[src/rtl/snn_sched_pkg.sv]
// Shared definitions for the SNN timestep scheduler.
//   - sched_state_t : scheduler FSM states
//   - Def*          : default widths/sizes used as parameter defaults
//   - sat_inc()     : saturating +0/+1 helper for the per-neuron spike counters
package snn_sched_pkg;

  typedef enum logic [2:0] {
    StIdle,
    StWaitFrame,
    StIssue,
    StWaitValid,
    StDone
  } sched_state_t;

  localparam int unsigned DefNumInputs  = 8;
  localparam int unsigned DefNumOutputs = 8;
  localparam int unsigned DefFifoDepth  = 4;
  localparam int unsigned DefCntW       = 8;
  localparam int unsigned DefTimeoutCyc = 255;

  // Add one spike to a counter, never wrapping past limit.
  function automatic logic [31:0] sat_inc(input logic [31:0] val, input logic inc,
                                          input logic [31:0] limit);
    if (inc && (val < limit)) begin
      return val + 32'd1;
    end
    return val;
  endfunction

endpackage

[src/rtl/snn_frame_fifo.sv]
// Synchronous FIFO buffering host input spike frames.
// Ports:
//   clk, reset      : clock, synchronous active-high reset (flushes contents)
//   push, push_data : write request and frame; ignored when full
//   pop             : read request; ignored when empty
//   full, empty     : occupancy flags
//   head            : oldest stored frame (valid when !empty)
module snn_frame_fifo #(
  parameter int unsigned WIDTH = 8,
  parameter int unsigned DEPTH = 4
) (
  input  logic             clk,
  input  logic             reset,
  input  logic             push,
  input  logic [WIDTH-1:0] push_data,
  input  logic             pop,
  output logic             full,
  output logic             empty,
  output logic [WIDTH-1:0] head
);

  localparam int unsigned AW = (DEPTH > 1) ? $clog2(DEPTH) : 1;

  logic [WIDTH-1:0] mem_q [DEPTH];
  logic [AW-1:0]    wr_ptr_q, rd_ptr_q;
  logic [AW:0]      count_q;
  logic             do_push, do_pop;

  assign full    = (count_q == (AW+1)'(DEPTH));
  assign empty   = (count_q == '0);
  assign do_push = push && !full;
  assign do_pop  = pop && !empty;
  assign head    = mem_q[rd_ptr_q];

  // Pointers wrap naturally because DEPTH is a power of two.
  always_ff @(posedge clk) begin
    if (reset) begin
      wr_ptr_q <= '0;
      rd_ptr_q <= '0;
      count_q  <= '0;
    end else begin
      if (do_push) wr_ptr_q <= wr_ptr_q + 1'b1;
      if (do_pop)  rd_ptr_q <= rd_ptr_q + 1'b1;
      case ({do_push, do_pop})
        2'b10:   count_q <= count_q + 1'b1;
        2'b01:   count_q <= count_q - 1'b1;
        default: count_q <= count_q;
      endcase
    end
  end

  // Storage needs no reset; the pointers alone define what is valid.
  always_ff @(posedge clk) begin
    if (do_push) mem_q[wr_ptr_q] <= push_data;
  end

endmodule

[src/rtl/snn_timestep_scheduler.sv]
// Sequences inference runs on the spiking network core, one timestep at a time.
// Ports:
//   clk, reset                     : clock, synchronous active-high reset
//   start, num_steps               : begin a run of max(num_steps,1) timesteps (IDLE only)
//   cfg_busy                       : SPI configuration in progress; holds off frame issue
//   frame_valid/frame_ready/data   : host frame push handshake into the buffer
//   net_input_spikes/net_input_ready : frame and 1-cycle strobe to the network
//   net_data_valid/net_output_spikes : network result for the current timestep
//   spike_counts                   : saturating per-neuron counters, neuron i at [i*CNT_W +: CNT_W]
//   step_count                     : completed timesteps in current/last run
//   busy, done, timeout_err        : status; done pulses at run end, timeout_err is sticky
module snn_timestep_scheduler
  import snn_sched_pkg::*;
#(
  parameter int unsigned NUM_INPUTS  = DefNumInputs,
  parameter int unsigned NUM_OUTPUTS = DefNumOutputs,
  parameter int unsigned FIFO_DEPTH  = DefFifoDepth,
  parameter int unsigned CNT_W       = DefCntW,
  parameter int unsigned TIMEOUT_CYC = DefTimeoutCyc
) (
  input  logic                         clk,
  input  logic                         reset,
  input  logic                         start,
  input  logic [7:0]                   num_steps,
  input  logic                         cfg_busy,
  input  logic                         frame_valid,
  output logic                         frame_ready,
  input  logic [NUM_INPUTS-1:0]        frame_data,
  output logic [NUM_INPUTS-1:0]        net_input_spikes,
  output logic                         net_input_ready,
  input  logic                         net_data_valid,
  input  logic [NUM_OUTPUTS-1:0]       net_output_spikes,
  output logic [NUM_OUTPUTS*CNT_W-1:0] spike_counts,
  output logic [7:0]                   step_count,
  output logic                         busy,
  output logic                         done,
  output logic                         timeout_err
);

  localparam int unsigned TW       = (TIMEOUT_CYC > 1) ? $clog2(TIMEOUT_CYC + 1) : 1;
  localparam logic [31:0] CntMax   = 32'({CNT_W{1'b1}});
  // Last timeout-counter value seen in WAIT_VALID before giving up.
  localparam logic [TW-1:0] TmoLast = TW'(TIMEOUT_CYC - 1);

  sched_state_t                 state_q, state_d;
  logic [7:0]                   steps_q, steps_d;
  logic [7:0]                   step_q, step_d;
  logic [TW-1:0]                tmo_q, tmo_d;
  logic                         err_q, err_d;
  logic [NUM_INPUTS-1:0]        spikes_q, spikes_d;
  logic [NUM_OUTPUTS*CNT_W-1:0] counts_q, counts_d;

  logic                  fifo_full, fifo_empty, fifo_pop;
  logic [NUM_INPUTS-1:0] fifo_head;

  // Gated by reset so every output reads 0 while reset is held.
  assign frame_ready = !fifo_full && !reset;
  // The only exit from ISSUE is to WAIT_VALID, so popping in ISSUE pops on that transition.
  assign fifo_pop    = (state_q == StIssue);

  snn_frame_fifo #(
    .WIDTH(NUM_INPUTS),
    .DEPTH(FIFO_DEPTH)
  ) u_fifo (
    .clk      (clk),
    .reset    (reset),
    .push     (frame_valid && frame_ready),
    .push_data(frame_data),
    .pop      (fifo_pop),
    .full     (fifo_full),
    .empty    (fifo_empty),
    .head     (fifo_head)
  );

  always_comb begin
    state_d  = state_q;
    steps_d  = steps_q;
    step_d   = step_q;
    tmo_d    = tmo_q;
    err_d    = err_q;
    spikes_d = spikes_q;
    counts_d = counts_q;

    unique case (state_q)
      StIdle: begin
        if (start) begin
          steps_d  = (num_steps == 8'd0) ? 8'd1 : num_steps;
          step_d   = '0;
          counts_d = '0;
          err_d    = 1'b0;
          state_d  = StWaitFrame;
        end
      end
      StWaitFrame: begin
        if (!fifo_empty && !cfg_busy) begin
          // Load on entry so the frame is stable alongside the strobe.
          spikes_d = fifo_head;
          state_d  = StIssue;
        end
      end
      StIssue: begin
        tmo_d   = '0;
        state_d = StWaitValid;
      end
      StWaitValid: begin
        // Valid takes priority over an expiring timeout on the same cycle.
        if (net_data_valid) begin
          for (int i = 0; i < NUM_OUTPUTS; i++) begin
            counts_d[i*CNT_W +: CNT_W] = CNT_W'(sat_inc(32'(counts_q[i*CNT_W +: CNT_W]),
                                                        net_output_spikes[i], CntMax));
          end
          step_d  = step_q + 8'd1;
          state_d = ((step_q + 8'd1) == steps_q) ? StDone : StWaitFrame;
        end else if (tmo_q == TmoLast) begin
          err_d   = 1'b1;
          state_d = StDone;
        end else begin
          tmo_d = tmo_q + 1'b1;
        end
      end
      StDone: begin
        state_d = StIdle;
      end
      default: begin
        state_d = StIdle;
      end
    endcase
  end

  always_ff @(posedge clk) begin
    if (reset) begin
      state_q  <= StIdle;
      steps_q  <= '0;
      step_q   <= '0;
      tmo_q    <= '0;
      err_q    <= 1'b0;
      spikes_q <= '0;
      counts_q <= '0;
    end else begin
      state_q  <= state_d;
      steps_q  <= steps_d;
      step_q   <= step_d;
      tmo_q    <= tmo_d;
      err_q    <= err_d;
      spikes_q <= spikes_d;
      counts_q <= counts_d;
    end
  end

  assign net_input_spikes = spikes_q;
  assign net_input_ready  = (state_q == StIssue);
  assign spike_counts     = counts_q;
  assign step_count       = step_q;
  assign busy             = (state_q != StIdle);
  assign done             = (state_q == StDone);
  assign timeout_err      = err_q;

endmodule

[config.mk]
export PLATFORM = ihp-sg13g2
export DESIGN_NAME = snn_timestep_scheduler
export DESIGN_NICKNAME = d
export VERILOG_FILES = /design/src/rtl/snn_sched_pkg.sv /design/src/rtl/snn_frame_fifo.sv /design/src/rtl/snn_timestep_scheduler.sv
export SDC_FILE = /design/constraint.sdc
export NUM_CORES = 1
export LEC_CHECK = 0
export BUFFER_PORTS_ARGS = -buffer_cell sg13g2_buf_2
export CAP_MARGIN = 10
export CORE_MARGIN = 20
export CORE_UTILIZATION = 60
export DETAILED_ROUTE_END_ITERATION = 10
export GPL_TIMING_DRIVEN = 0
export HOLD_SLACK_MARGIN = 0.03
export PLACE_DENSITY = 0.85
export SETUP_SLACK_MARGIN = 0.3
export SLEW_MARGIN = 20
export SYNTH_ARGS = -nofsm -noshare
export SYNTH_HDL_FRONTEND = slang
export SYNTH_HIERARCHICAL = 1
export SYNTH_SLANG_ARGS = --single-unit
[constraint.sdc]
create_clock -name clk -period 2.66 [get_ports clk]
set_input_delay 0.266 -clock clk [delete_from_list [all_inputs] [get_ports clk]]
set_output_delay 0.266 -clock clk [all_outputs]
set_load 0.01 [all_outputs]
# After elaboration in Yosys (flattened, before gate mapping)
# Memory sizes are Yosys's and may differ from the RTL's. A register that Yosys moved wholly into a read port is not among the register bits.
# Index checks and enable logic that the tools add are counted.
[totals] memories=1 ff_bits=99 output_inout_bits=85 in_bits=30 mem_bits_rw=32 wordCells=164
[op_classes] n_eq_ne=24 muxes=63 n_lt_le_gt_ge=8 n_addsub=14 n_reduce_logical=38
[memory_table] memory="u_fifo.mem_q" words=4 word_bits=8 read_ports=1 rd_ports_with_merged_regs=1 write_ports=1 line="snn_frame_fifo.sv:24" source="logic [WIDTH-1:0] mem_q [DEPTH];"
[ops] cell="two-way mux 8 bit" n=21
[ops] cell="two-way mux 64 bit" n=2
[ops] cell="case mux 64 bit (2 select lines)" n=1
[ops] cell="adder 8 x 1 -> 8 bit, second input constant" n=10
[ops] cell="less-than comparator 8 bit, second input constant" n=8
[ops] cell="AND reduction 4 bit" n=9
[ops] cell="case mux 8 bit (2 select lines)" n=2
[ops] cell="two-way mux 1 bit" n=29
[ops] cell="!= test 2 bit, second input constant" n=14
[ops] cell="two-way mux 3 bit" n=5
[ops] cell="logical AND 1 bit" n=13
[ops] cell="case mux 3 bit (4 select lines)" n=1
[ops] cell="AND reduction 3 bit" n=3
[ops] cell="equality test 8 bit" n=1
[ops] cell="equality test 8 bit, second input constant" n=1
[ops] cell="zero test 8 bit" n=1
[ops] cell="equality test 3 x 2 -> 1 bit, second input constant" n=2
[ops] cell="equality test 3 bit, second input constant" n=2
[ops] cell="zero test 3 bit" n=2
[ops] cell="case mux 3 bit (2 select lines)" n=1
[ops] cell="nonzero test 2 bit" n=3
[ops] cell="adder 2 x 1 -> 2 bit, second input constant" n=2
[ops] cell="zero test 1 bit" n=4
[ops] cell="AND reduction 2 bit" n=2
[ops] cell="other kinds (8)" n=8

# Logic depth before layout (Yosys ltp)
# Gate-level depths: netlist of run 1.
[depth] depth_word=8 ltp_mapped=9 mapped_depth_nobuf=8

# Cells and area by module
# The synthesis of run 1 kept the hierarchy.
[modules_own_cells] module="snn_timestep_scheduler" area_each_um2=10116.7 instances=1 cells_each=647
[modules_own_cells] module="snn_frame_fifo" area_each_um2=3458.2 instances=1 cells_each=134

# Worst setup path after synthesis of run 1
# OpenSTA, ideal clock, no wires.
[synth_path] path_type="input to register" from="input reset" to="memory u_fifo.mem_q[0][0]" setup_slack_ns=1.141 path_buffers=3 arrival_time_ns=1.397 path_stages=8 setup_ns=0.122 cell_sequence="buf_2 buf_1 nor2_1 and2_1 o21ai_1 buf_4 nor3_2 mux2_1"
[synth_between] elab_chain_len=6
[synth_rtl] item="from (decl)" line="snn_timestep_scheduler.sv:22" source="input logic reset,"
[synth_rtl] item="zero test 1 bit" line="snn_timestep_scheduler.sv:57" source="assign frame_ready = !fifo_full && !reset;"
[synth_rtl] item="logical AND 1 bit" line="snn_timestep_scheduler.sv:57"
[synth_rtl] item="via frame_ready" line="snn_timestep_scheduler.sv:27" source="output logic frame_ready,"
[synth_rtl] item="logical AND 1 bit" line="snn_timestep_scheduler.sv:67" source=".push (frame_valid && frame_ready),"
[synth_rtl] item="logical AND 1 bit" line="snn_frame_fifo.sv:31" source="assign do_push = push && !full;"
[synth_rtl] item="two-way mux 1 bit" line="snn_frame_fifo.sv:54" source="if (do_push) mem_q[wr_ptr_q] <= push_data;"
[synth_rtl] item="two-way mux 1 bit (not written as such)" line="snn_frame_fifo.sv:54"
[synth_rtl] item="to (decl)" line="snn_frame_fifo.sv:24"
# The timed path passes the listed nets, and every way through them passes these cells.

# Worst setup path after layout of run 1
[layout_path] from="input reset" to="memory u_fifo.mem_q[0][3]"
[layout_between] elab_chain_len=6
[layout_rtl] item="zero test 1 bit" line="snn_timestep_scheduler.sv:57"
[layout_rtl] item="logical AND 1 bit" line="snn_timestep_scheduler.sv:57"
[layout_rtl] item="logical AND 1 bit" line="snn_timestep_scheduler.sv:67"
[layout_rtl] item="logical AND 1 bit" line="snn_frame_fifo.sv:31"
[layout_rtl] item="two-way mux 1 bit" line="snn_frame_fifo.sv:54"
[layout_rtl] item="two-way mux 1 bit (not written as such)" line="snn_frame_fifo.sv:54"
# No other way between the ends.

==> impl_results.md, run 1 <==
* Pins Over Slew Limit at 0
* Clock Latency Late Sink at 0.37 ns
* R2R Setup Slk at 0.66 ns
* Largest net degree at the start of global routing at 17
* Kind of critical path: in -> reg
* Full die area at 36300 um2
* Sequential share of the synthesized area at 50.9%
* DRC viols at 0
* H-Tree Depth at 5
* Fraction of layout cells with a size suffix above 1 at 19.0%
* Syn_area_per_cell at 17.4 um2
* P_int at 5.03 mW
* Worst Hold End: u_fifo/rd_ptr_q[1]$_SDFFE_PP0P_
* FF-to-FF path depth at 11
* Worst Hold Path Cells at 2
* Top sig layer: Metal4
* Row Count at 39
* I/O Pins at 115
* Cells after synthesis at 781
* Power share of the combinational group at 7.3%
* Synthesized flop and latch total at 141
* Max Clock Freq at 500 MHz
* Final HPWL DP at 21500 um
* Nets@finish at 1141
* Worst vdd ir at 0.00463 V
* Netlist Area Pre-Place at 13600 um2
* Final TNS setup at 0 ns
* LEAKAGE at 424 nW
* Max-fanout violation count at 1
* Die height at 190 um
* Area Growth Syn to Fin at 28.0%
* Metal2 wire length at 14800 um
* Net switching power at 1.08 mW
* Routed WL per cell at 25.2 um
* Initial Util at 61.3%
* Num CTS Buffers at 49
* Primary FF master, synth: dfrbpq_1
* R2R Path End: spike_counts[47]$_SDFFE_PP0P_
* Core area at 22100 um2
* Final GP Congestion at 0.518
* Vias in the first global route at 6477
* Min-delay src: reset
* Crit path required time at 2.91 ns
* Yosys warns at 4
* Worst path arrival time at 2.25 ns
* 1st-iter DRT viols at 343
* Status: complete, but fails checks
* Postcts setup bufs at 0
* Fin. Hold Viols at 0
* # fillers at 893
* Clk buf depth at 3
* Routed wl Metal4 at 1510 um
* Failing checks: fanout limit
* First-pass GRT wire length at 43500 um
* RSZ-0062 raised after global routing: no
* Hold crit path type: in -> reg
* Rel. slew slack at 82.7%
* Reg power frac at 50.6%
* Setup-failing EPs final at 0
* Reg2reg start: state_q[1]$_SDFFE_PP0P_
* Clock Power Share at 42.1%
* DR WL Metal3 at 11900 um
* Root Driver: buf_8
* Tap cell instance count at 0
* N_diodes at 0
* Least-Margin Pin Slew at 0.434 ns
* Worst-path clk slew at 0.03 ns
* CTS resizes at 0
* Final Instance Area at 17400 um2
* CTS tree: built
* Gr usage total at 10.4%
* DR vias at 6420
* CTS hold repair buffers at 0
* Cell Area, Placed at 15800 um2
* CP Launch Type: primary input
* Chip Width at 190 um
* # Max-Cap Violations at 0
* First-pass DRT Iterations at 5
* Post-route ant nets at 0
* Fin crit share at 75.2%
* Final WL at 28300 um
* Clk_skew at 0.0146 ns
* Input/output buffers at 114
* Remaining global-route overflow at 0
* Netlist cell types at 41
* PD cells at 352 nW/um2
* Fin crit period at 2.00 ns
* Setup WS pre-CTS at 0.294 ns
* Initial antenna violation count at 0
* Worst Setup End Kind: flip-flop
* CTS Sinks at 141
* Critical Path Fanout Max at 8
* Worst Slack Setup Final at 0.658 ns
* Routed vias/inst at 5.72
* Switching share of power at 17.7%
==> layout by cell type (no fill, tap or decap), drive strengths merged <==
master  instances
buf           231
dfrbpq        141
tiehi         141
nor2           95
nand2          80
a21oi          68
inv            44
o21ai          43
mux2           37
nand3          30
xor2           25
nand4          23
nor3           20
xnor2          19
nor4           19
and2           18
nand2b         14
nor2b          12
nand3b         11
a22oi          10
mux4            8
or2             8
a221oi          7
and3            6
a21o            5
or3             5
and4            2
==> synth_stat cells (2+ instances only) <==
library cell    n  area (um2)
xnor2_1        19         276
and4_1          2        29.0
and2_1         16         145
buf_8           2        47.2
a22oi_1        10         108
nand4_1        23         250
dfrbpq_1      141        6910
a21oi_1        67         608
nand2_1        79         573
a21o_1          5        63.5
nand3b_1       11         140
inv_1          31         169
nor4_2          9         196
mux4_1          8         305
or3_1           4        50.8
nand2b_1       13         118
or2_1           7        63.5
nor2_1         90         653
nand3_1        30         272
mux2_1         37         671
nor2b_1        11        99.8
buf_2          13         118
nor2_2          5        54.4
and3_1          6        76.2
xor2_1         25         363
o21ai_1        43         390
and2_2          2        21.8
a221oi_1        7         102
buf_1          15         109
nor3_1         19         172
nor4_1         10         109
tiehi           2        14.5
buf_4          11         160
==> registers in the layout (all words and copies together) (netlist names), named ones only <==
name,count
timeout_err,1
spike_counts,64
u_fifo/rd_ptr_q,2
state_q,3
tmo_q,8
step_count,8
u_fifo/wr_ptr_q,2
net_input_spikes,8
steps_q,8
u_fifo/count_q,3
u_fifo/mem_q,32
==> stage by stage <==
step / hold slack, ns / util [%] / total power [mW] / instances
finish: 0.0531 / 78.5 / 6.11 / 1122
global route: 0.0546 / 78.5 / 6.28 / 1122
CTS: 0.0362 / 78.5 / 6.12 / 1122
detailed placement: 0.292 / 71.4 / 3.55 / 1060
global placement: 0.286 / 70.5 / 3.52 / 1034
floorplan: 0.284 / - / 3.40 / 920
==> per-layer routing <==
layer,global-route usage (%),up-vias
Metal2,26.8,2836
Metal3,15.9,226
Metal5,0,-
Metal4,0.445,0
Metal1,-,3358
==> power by group through the flow <==
stage                     clock network (mW)  logic, mW  registers [mW]
after detailed placement                   0      0.435            3.12
after global routing                    2.69      0.487            3.10
after floorplan                            0      0.301            3.10
after CTS                               2.59      0.439            3.09
after global placement                     0      0.404            3.11
final                                   2.57      0.444            3.09
==> how the worst max path moves through the flow <==
stage,startpoint,endpoint,slack (ns),cells past startpoint
after detailed placement,reset,u_fifo/mem_q[0][2]$_DFFE_PP_,0.29,12
final,reset,u_fifo/mem_q[0][3]$_DFFE_PP_,0.66,12
after floorplan,reset,u_fifo/mem_q[0][0]$_DFFE_PP_,1.14,8
after global placement,reset,u_fifo/mem_q[0][4]$_DFFE_PP_,0.72,9
after CTS,reset,u_fifo/mem_q[0][4]$_DFFE_PP_,0.65,12
after global routing,reset,u_fifo/mem_q[0][4]$_DFFE_PP_,0.50,12
==> critical path: stages <==
cell and delay [ns]:
buf_2 0.07, buf_1 0.16, buf_2 0.13, buf_1 0.19, buf_1 0.17, buf_1 0.18
nor2_1 0.12, and2_1 0.19, o21ai_1 0.07, buf_4 0.10, nor3_2 0.35, mux2_1 0.25
==> cells by family (layout without fill, tap and decap cells) <==
| family | count (synthesis) | count (layout) | synth area share [%] |
|---|---|---|---|
| multiplexers | 45 | 45 | 7.19 |
| AO/OA/AOI/OAI | 133 | 133 | 9.47 |
| XOR/XNOR | 44 | 44 | 4.70 |
| buffers and inverters | 73 | 275 | 4.77 |
| flip-flops | 141 | 141 | 50.9 |
| AND/OR/NAND/NOR | 343 | 343 | 22.9 |
| other | 2 | 141 | 0.107 |
==> area by class of cell <==
cell class,count,area (um2),area share [%]
repair buffers,140,1220,7.04
flip-flops and latches,141,6910,39.7
inverters,31,169,0.971
plain buffers,42,479,2.76
multi-input cells,565,6010,34.6
clock buffers,49,1500,8.65
clock inverters,13,70.8,0.407
tie cells,141,1020,5.89
(Power assumes the default switching activity.)
==> run 2: changes to the inputs <==
--- a/config.mk
+++ b/config.mk
@@ -8,11 +8,11 @@
 export BUFFER_PORTS_ARGS = -buffer_cell sg13g2_buf_2
 export CAP_MARGIN = 10
 export CORE_MARGIN = 20
-export CORE_UTILIZATION = 60
+export CORE_UTILIZATION = 58
 export DETAILED_ROUTE_END_ITERATION = 10
 export GPL_TIMING_DRIVEN = 0
 export HOLD_SLACK_MARGIN = 0.03
-export PLACE_DENSITY = 0.85
+export PLACE_DENSITY = 0.82
 export SETUP_SLACK_MARGIN = 0.3
 export SLEW_MARGIN = 20
 export SYNTH_ARGS = -nofsm -noshare
==> constraint.sdc (replaced) <==
create_clock -name clk -period 2 [get_ports clk]
set_input_delay 0.2 -clock clk [delete_from_list [all_inputs] [get_ports clk]]
set_output_delay 0.2 -clock clk [all_outputs]
set_load 0.01 [all_outputs]
==> run 2 against run 1 <==
  * Critical path type is now reg -> reg
  * Total power increased by 34%
  * Register-to-register slack worse by 0.29 ns
  * Sequential share of layout area decreased by 0.86 points
  * The flow still finishes with violations (fanout limit)
==> impl_results.md, run 2 (synthesis results as in run 1) <==
* Status: complete, but fails checks (unchanged)
* Nets@finish at 1162 (was 1141)
* Worst vdd ir at 0.0115 V (was 0.00463 V)
* Placed cell count at 1060 (unchanged)
* Final GP Congestion at 0.501 (was 0.518)
* Non-filler instance count after layout at 1143 (was 1122)
* Largest net degree at the start of global routing at 17 (unchanged)
* Core area at 22500 um2 (was 22100 um2)
* 1st-iter DRT viols at 447 (was 343)
* Max-fanout violation count at 1 (unchanged)
* DR vias at 6417 (was 6420)
* PD cells at 460 nW/um2 (was 352 nW/um2)
* Critical Path Fanout Max at 8 (unchanged)
* H-Tree Depth at 5 (unchanged)
* First-pass DRT Iterations at 5 (unchanged)
* Worst Hold Path Cells at 3 (was 2)
* Worst path arrival time at 1.88 ns (was 2.25 ns)
* Fin crit share at 81.5%
* Reg2reg start: state_q[0]$_SDFFE_PP0P_ (was state_q[1]$_SDFFE_PP0P_)
* Least-Margin Pin Slew at 0.437 ns (was 0.434 ns)
* Failing checks: fanout limit (unchanged)
* Initial Util at 60.3% (was 61.3%)
* DR WL Metal3 at 11900 um (about the same)
* Kind of critical path: reg -> reg (was in -> reg)
* # Max-Cap Violations at 0 (unchanged)
* Crit path required time at 2.25 ns (was 2.91 ns)
* FF-to-FF path depth at 9 (was 11)
* Most frequent cells in the layout: 141 x dfrbpq_1, 141 x tiehi, 135 x buf_2 (was 141 x dfrbpq_1, 141 x tiehi, 127 x buf_2)
* CTS Sinks at 141 (unchanged)
* Routed wl Metal4 at 1030 um (was 1510 um)
* Setup WS pre-CTS at -0.275 ns (was 0.294 ns)
* Fin crit period at 1.63 ns
* Routed WL per cell at 25.0 um (was 25.2 um)
* Critical path's top delay family: buffers and inverters (unchanged)
* Max reg flops at 64 (unchanged)
* First-pass GRT wire length at 44600 um (was 43500 um)
* Root Driver: buf_8 (unchanged)
* Clk buf depth at 3 (unchanged)
* Input/output buffers at 114 (unchanged)
* Clk_skew at 0.00594 ns (was 0.0146 ns)
* CP Launch Type: flip-flop (was primary input)
* Initial antenna violation count at 0 (unchanged)
* Hold crit path type: in -> reg (unchanged)
* RSZ-0062 raised after global routing: yes (was no)
* I/O Pins at 115 (unchanged)
* DRC viols at 0 (unchanged)
* Slowest-stage cell, CP: nor4_2 (was nor3_2)
* Tap cell instance count at 0 (unchanged)
* Chip Width at 193 um (was 190 um)
* Max Clock Freq at 614 MHz
* Post-route ant nets at 0 (unchanged)
* Worst Setup End Kind: flip-flop (unchanged)
* Num CTS Buffers at 49 (unchanged)
* CP peak stage delay at 0.25 ns (was 0.35 ns)
* Routed vias/inst at 5.61 (was 5.72)
* Gr usage total at 10.5% (was 10.4%)
* Final WL at 28600 um (was 28300 um)
* Remaining global-route overflow at 0 (unchanged)
* R2R Setup Slk at 0.37 ns (was 0.66 ns)
* Worst Slack Setup Final at 0.371 ns (was 0.658 ns)
* Vias in the first global route at 6497 (was 6477)
* Top sig layer: Metal5 (was Metal4)
* Full die area at 37200 um2 (was 36300 um2)
* Rel. slew slack at 82.6% (was 82.7%)
* Combined buffer and inverter count along the critical path at 4 (was 7)
* N_diodes at 0 (unchanged)
* Worst Hold End: spike_counts[16]$_SDFFE_PP0P_ (was u_fifo/rd_ptr_q[1]$_SDFFE_PP0P_)
* LEAKAGE at 426 nW (was 424 nW)
* Crit. Startpoint: state_q[0]$_SDFFE_PP0P_ (was reset)
* Metal2 wire length at 15600 um (was 14800 um)
* Area Growth Syn to Fin at 30.9% (was 28.0%)
* Min-delay src: net_output_spikes[2] (was reset)
* CTS tree: built (unchanged)
* Row Count at 39 (unchanged)
* CP Cell Sequence: buf_8 > buf_1 > a22oi_1 > buf_4 > buf_2 > nor4_2 > nand3_1 > xor2_1 > nor2_2 (was buf_2 > buf_1 > buf_2 > buf_1 > buf_1 > buf_1 > nor2_1 > and2_1 > o21ai_1 > buf_4 > nor3_2 > mux2_1)
* CP Depth at 9 (was 12)
* Fraction of layout cells with a size suffix above 1 at 20.3% (was 19.0%)
* Setup-failing EPs final at 0 (unchanged)
* # fillers at 903 (was 893)
* R2R Path End: spike_counts[62]$_SDFFE_PP0P_ (was spike_counts[47]$_SDFFE_PP0P_)
* Worst-path clk slew at 0.03 ns (about the same)
* Pwr Total at 8.17 mW (was 6.11 mW)
* Clock Latency Late Sink at 0.37 ns (about the same)
* Final HPWL DP at 21300 um (was 21500 um)
* Die height at 193 um (was 190 um)
* Pins Over Slew Limit at 0 (unchanged)
* Final hold slack at 0.0539 ns (was 0.0531 ns)
* Fin. Hold Viols at 0 (unchanged)
-- run 2: changes by cell type in the layout (fill, tap and decap cells not counted), moves of 2 or more --
cell	previous run	this run
dlygate4sd3_1	0	15
buf_2	127	135
nor3_1	19	17
nor3_2	1	3
buf_1	41	34
buf_4	11	15
-- run 2: repair_timing --
action | CTS | global route
setup endpoints to repair | 62 | 70
endpoints found under the hold margin | 20 | 1
resized for setup | 8 | 14
pin swaps | 3 | 5
hold buffers | 14 | 1
setup buffers | 2 | 4
-- run 2: worst min-delay path, cell delays in order --
cell and delay, ns:
buf_2 0.08, nand3_1 0.04, a221oi_1 0.07
-- run 2: final cells by class --
class,instances,area (um2),share of cell area [%]
plain buffers,42,479,2.70
repair buffers,161,1570,8.84
clock inverters,13,70.8,0.398
multi-input cells,565,6040,34.0
flip-flops and latches,141,6910,38.9
clock buffers,49,1500,8.47
tie cells,141,1020,5.76
inverters,31,171,0.960
-- run 2: worst max path at each step --
stage / endpoint / slack (ns)
after floorplan: u_fifo/mem_q[0][0]$_DFFE_PP_ / 0.55
after detailed placement: u_fifo/mem_q[0][0]$_DFFE_PP_ / -0.27
final: spike_counts[62]$_SDFFE_PP0P_ / 0.37
after global placement: u_fifo/mem_q[0][1]$_DFFE_PP_ / 0.13
after CTS: state_q[0]$_SDFFE_PP0P_ / 0.27
after global routing: spike_counts[62]$_SDFFE_PP0P_ / 0.28
-- run 2: where the power goes --
group	switching [mW]	internal (mW)
Combinational	0.344	0.286
Clock	1.03	2.39
Sequential	0.0709	4.04
-- run 2: through the flow --
stage,utilization [%],TNS [ns],area [um2]
after floorplan,-,0,14600
after global placement,69.4,0,15600
after detailed placement,70.2,-7.92,15800
after CTS,78.5,0,17700
after global routing,78.9,0,17800
final,78.9,0,17800
-- run 2: per-layer routing --
metal	GRT usage (%)	vias up
Metal2	27.4	2849
Metal4	0.302	2
Metal3	15.6	172
Metal1	-	3394
Metal5	0	-
==> run 3: changes to the inputs <==
==> constraint.sdc (replaced) <==
create_clock -name clk -period 1.55 [get_ports clk]
set_input_delay 0.155 -clock clk [delete_from_list [all_inputs] [get_ports clk]]
set_output_delay 0.155 -clock clk [all_outputs]
set_load 0.01 [all_outputs]
==> run 3 against run 2 <==
  * The flow finishes with violations (fanout limit, setup timing)
  * Clock skew is 0.0025 ns higher
  * Die area is the same
  * Routed wire length rose by 42%
  * Highest routed layer unchanged
  * Global-route usage grew 1.1 points
  * Count of clock-buffer cells in the layout unchanged
  * Critical endpoint is now spike_counts[35]$_SDFFE_PP0P_
  * Via count grew 29%
  * Critical path depth increased by 2
==> impl_results.md, run 3 (synthesis results as in run 1) <==
* Commonest non-fill, non-tap cell in the layout: tiehi
* Clk buf depth at 3 (unchanged)
* N_diodes at 0 (unchanged)
* Initial antenna violation count at 0 (unchanged)
* CTS Sinks at 141 (unchanged)
* Setup-failing EPs final at 1 (was 0)
* First-pass DRT Iterations at 4 (was 5)
* Input/output buffers at 114 (unchanged)
* Max Clock Freq at 645 MHz (was 614 MHz)
* Pins Over Slew Limit at 0 (unchanged)
* Final Instance Area at 20000 um2 (was 17800 um2)
* Critical Path End: spike_counts[35]$_SDFFE_PP0P_ (was spike_counts[62]$_SDFFE_PP0P_)
* Row Count at 39 (unchanged)
* Status: complete, but fails checks (unchanged)
* Final WL at 40500 um (was 28600 um)
* R2R Path End: spike_counts[35]$_SDFFE_PP0P_ (was spike_counts[62]$_SDFFE_PP0P_)
* Register area at 6950 um2 (was 6910 um2)
* LEAKAGE at 374 nW (was 426 nW)
* Multi-input logic area at 6290 um2 (was 6040 um2)
* 1st-iter DRT viols at 957 (was 447)
* Reg2reg start: state_q[1]$_SDFFE_PP0P_ (was state_q[0]$_SDFFE_PP0P_)
* First-pass GRT wire length at 48800 um (was 44600 um)
* Tap cell instance count at 0 (unchanged)
* Max reg flops at 64 (unchanged)
* Core area at 22500 um2 (unchanged)
* Least-Margin Pin Slew at 0.410 ns (was 0.437 ns)
* Worst Slack Setup Final at -0.00128 ns (was 0.371 ns)
* Critical Path Fanout Max at 5 (was 8)
* Most frequent cells in the layout: 141 x tiehi, 140 x buf_2, 120 x dfrbpq_1 (was 141 x dfrbpq_1, 141 x tiehi, 135 x buf_2)
* Worst path arrival time at 1.79 ns (was 1.88 ns)
* Largest net degree at the start of global routing at 17 (unchanged)
* Gr usage total at 11.6% (was 10.5%)
* Vias in the first global route at 6993 (was 6497)
* PD cells at 553 nW/um2 (was 460 nW/um2)
* R2R Setup Slk at -0.001 ns (was 0.37 ns)
* Crit path required time at 1.79 ns (was 2.25 ns)
* Post-route ant nets at 0 (unchanged)
* Crit-path most repeated cell: buf_1
* Fraction of layout cells with a size suffix above 1 at 28.2% (was 20.3%)
* Fin. Hold Viols at 0 (unchanged)
* Root Driver: buf_8 (unchanged)
* # Max-Cap Violations at 0 (unchanged)
* Initial Util at 60.3% (unchanged)
* I/O Pins at 115 (unchanged)
* DR vias at 8271 (was 6417)
* Clk_skew at 0.00845 ns (was 0.00594 ns)
* CP peak stage delay at 0.20 ns (was 0.25 ns)
* Remaining global-route overflow at 0 (unchanged)
* Max-fanout violation count at 1 (unchanged)
* Fin crit period at 1.55 ns (was 1.63 ns)
* Final GP Congestion at 0.491 (was 0.501)
* Failing checks: fanout limit, setup timing (was fanout limit)
* Util after Layout at 89.1% (was 78.9%)
* Area Growth Syn to Fin at 47.6% (was 30.9%)
* Routed vias/inst at 6.55 (was 5.61)
* DRC viols at 0 (unchanged)
* FF-to-FF path depth at 11 (was 9)
* Slowest-stage cell, CP: dfrbpq_2 (was nor4_2)
* Full die area at 37200 um2 (unchanged)
* CP Cell Sequence: buf_2 > and2_2 > a22oi_1 > buf_1 > buf_1 > nor2_2 > buf_8 > buf_16 > nand4_1 > xor2_1 > nor2_1 (was buf_8 > buf_1 > a22oi_1 > buf_4 > buf_2 > nor4_2 > nand3_1 > xor2_1 > nor2_2)
* Rel. slew slack at 83.6% (was 82.6%)
* H-Tree Depth at 5 (unchanged)
* # fillers at 556 (was 903)
* RSZ-0062 raised after global routing: yes (unchanged)
* Routed WL per cell at 32.1 um (was 25.0 um)
* Kind of critical path: reg -> reg (unchanged)
* Crit. Startpoint: state_q[1]$_SDFFE_PP0P_ (was state_q[0]$_SDFFE_PP0P_)
* Cell Area, Placed at 15900 um2 (was 15800 um2)
* Final HPWL DP at 21400 um (was 21300 um)
* Die height at 193 um (unchanged)
* CP Launch Type: flip-flop (unchanged)
* CTS tree: built (unchanged)
* Chip Width at 193 um (unchanged)
* Fin crit share at 100% (was 81.5%)
* Worst-path clk slew at 0.03 ns (about the same)
* Hold crit path type: in -> reg (unchanged)
* Nets@finish at 1281 (was 1162)
* Num CTS Buffers at 49 (unchanged)
* Clock Latency Late Sink at 0.38 ns (was 0.37 ns)
* Worst vdd ir at 0.00880 V (was 0.0115 V)
* Worst Setup End Kind: flip-flop (unchanged)
run 3: cell types whose count changed in the layout (fill, tap and decap cells not counted), sizes merged:
cell and delta:
buf +112, dlygate4sd3 +7
run 3: repair_timing:
item | in CTS | in global routing
endpoints found under the setup margin | 144 | 131
setup buffers | 56 | 62
gates cloned | 0 | 0
hold buffers | 22 | 0
pin swaps | 38 | 78
resized for setup | 91 | 109
endpoints found under the hold margin | 45 | 0
run 3: layout make-up:
cell class                      count  share of cell area [%]
Tie cell                          141                    5.11
Clock buffer                       49                    7.50
Sequential cell                   141                    34.7
Inverter                           31                   0.878
Clock inverter                     13                   0.353
Buffer                             42                    4.06
Timing Repair Buffer              280                    16.0
Multi-Input combinational cell    565                    31.4
run 3: worst min-delay path by stage:
stage                                startpoint                                to  slack (ns)  depth (start not counted)
2_1_floorplan                             reset    u_fifo/count_q[0]$_SDFFE_PP0P_        0.21                          1
6_report                                  reset    u_fifo/count_q[2]$_SDFFE_PP0P_        0.06                          3
3_5_place_dp   net_input_spikes[2]$_SDFFE_PP0P_  net_input_spikes[2]$_SDFFE_PP0P_        0.29                          2
4_1_cts                                   reset    u_fifo/count_q[2]$_SDFFE_PP0P_        0.03                          3
5_1_grt                                   reset    u_fifo/count_q[2]$_SDFFE_PP0P_        0.06                          3
3_3_place_gp   net_input_spikes[3]$_SDFFE_PP0P_  net_input_spikes[3]$_SDFFE_PP0P_        0.29                          2
run 3: metal layers:
layer	wire length, um	share of wire (%)	track usage (%)	vias up
Metal1	-	-	-	3646
Metal2	19500	48	31.5	3822
Metal3	15000	37	15.9	779
Metal4	5850	14	0.955	24
Metal5	162	0.40	0	-
run 3: critical path: cells and delay by family, from the launching register on:
family	cells	cell delay, ns
flops	1	0.20
buf+inv	5	0.47
xor+xnor	1	0.15
simple gates	4	0.49
compound gates	1	0.11
run 3: report_power, final:
part | switching, mW | total (mW) | internal (mW)
registers | 0.0950 | 5.32 | 5.22
logic | 0.613 | 1.28 | 0.665
clock network | 1.41 | 4.50 | 3.08
total | 2.12 | 11.1 | 8.97
run 3: per-stage QoR:
step	power, mW	cells	hold WS [ns]	setup TNS [ns]	worst slack, ns
detailed placement	6.10	1060	0.291	-36.88	-0.623
finish	11.1	1262	0.0575	-0.00128	-0.00128
global placement	6.04	1034	0.286	-0.147	-0.0195
CTS	10.7	1200	0.0313	0	0.235
global route	11.4	1262	0.0578	-0.0439	-0.0391
floorplan	5.84	920	0.208	0	0.293
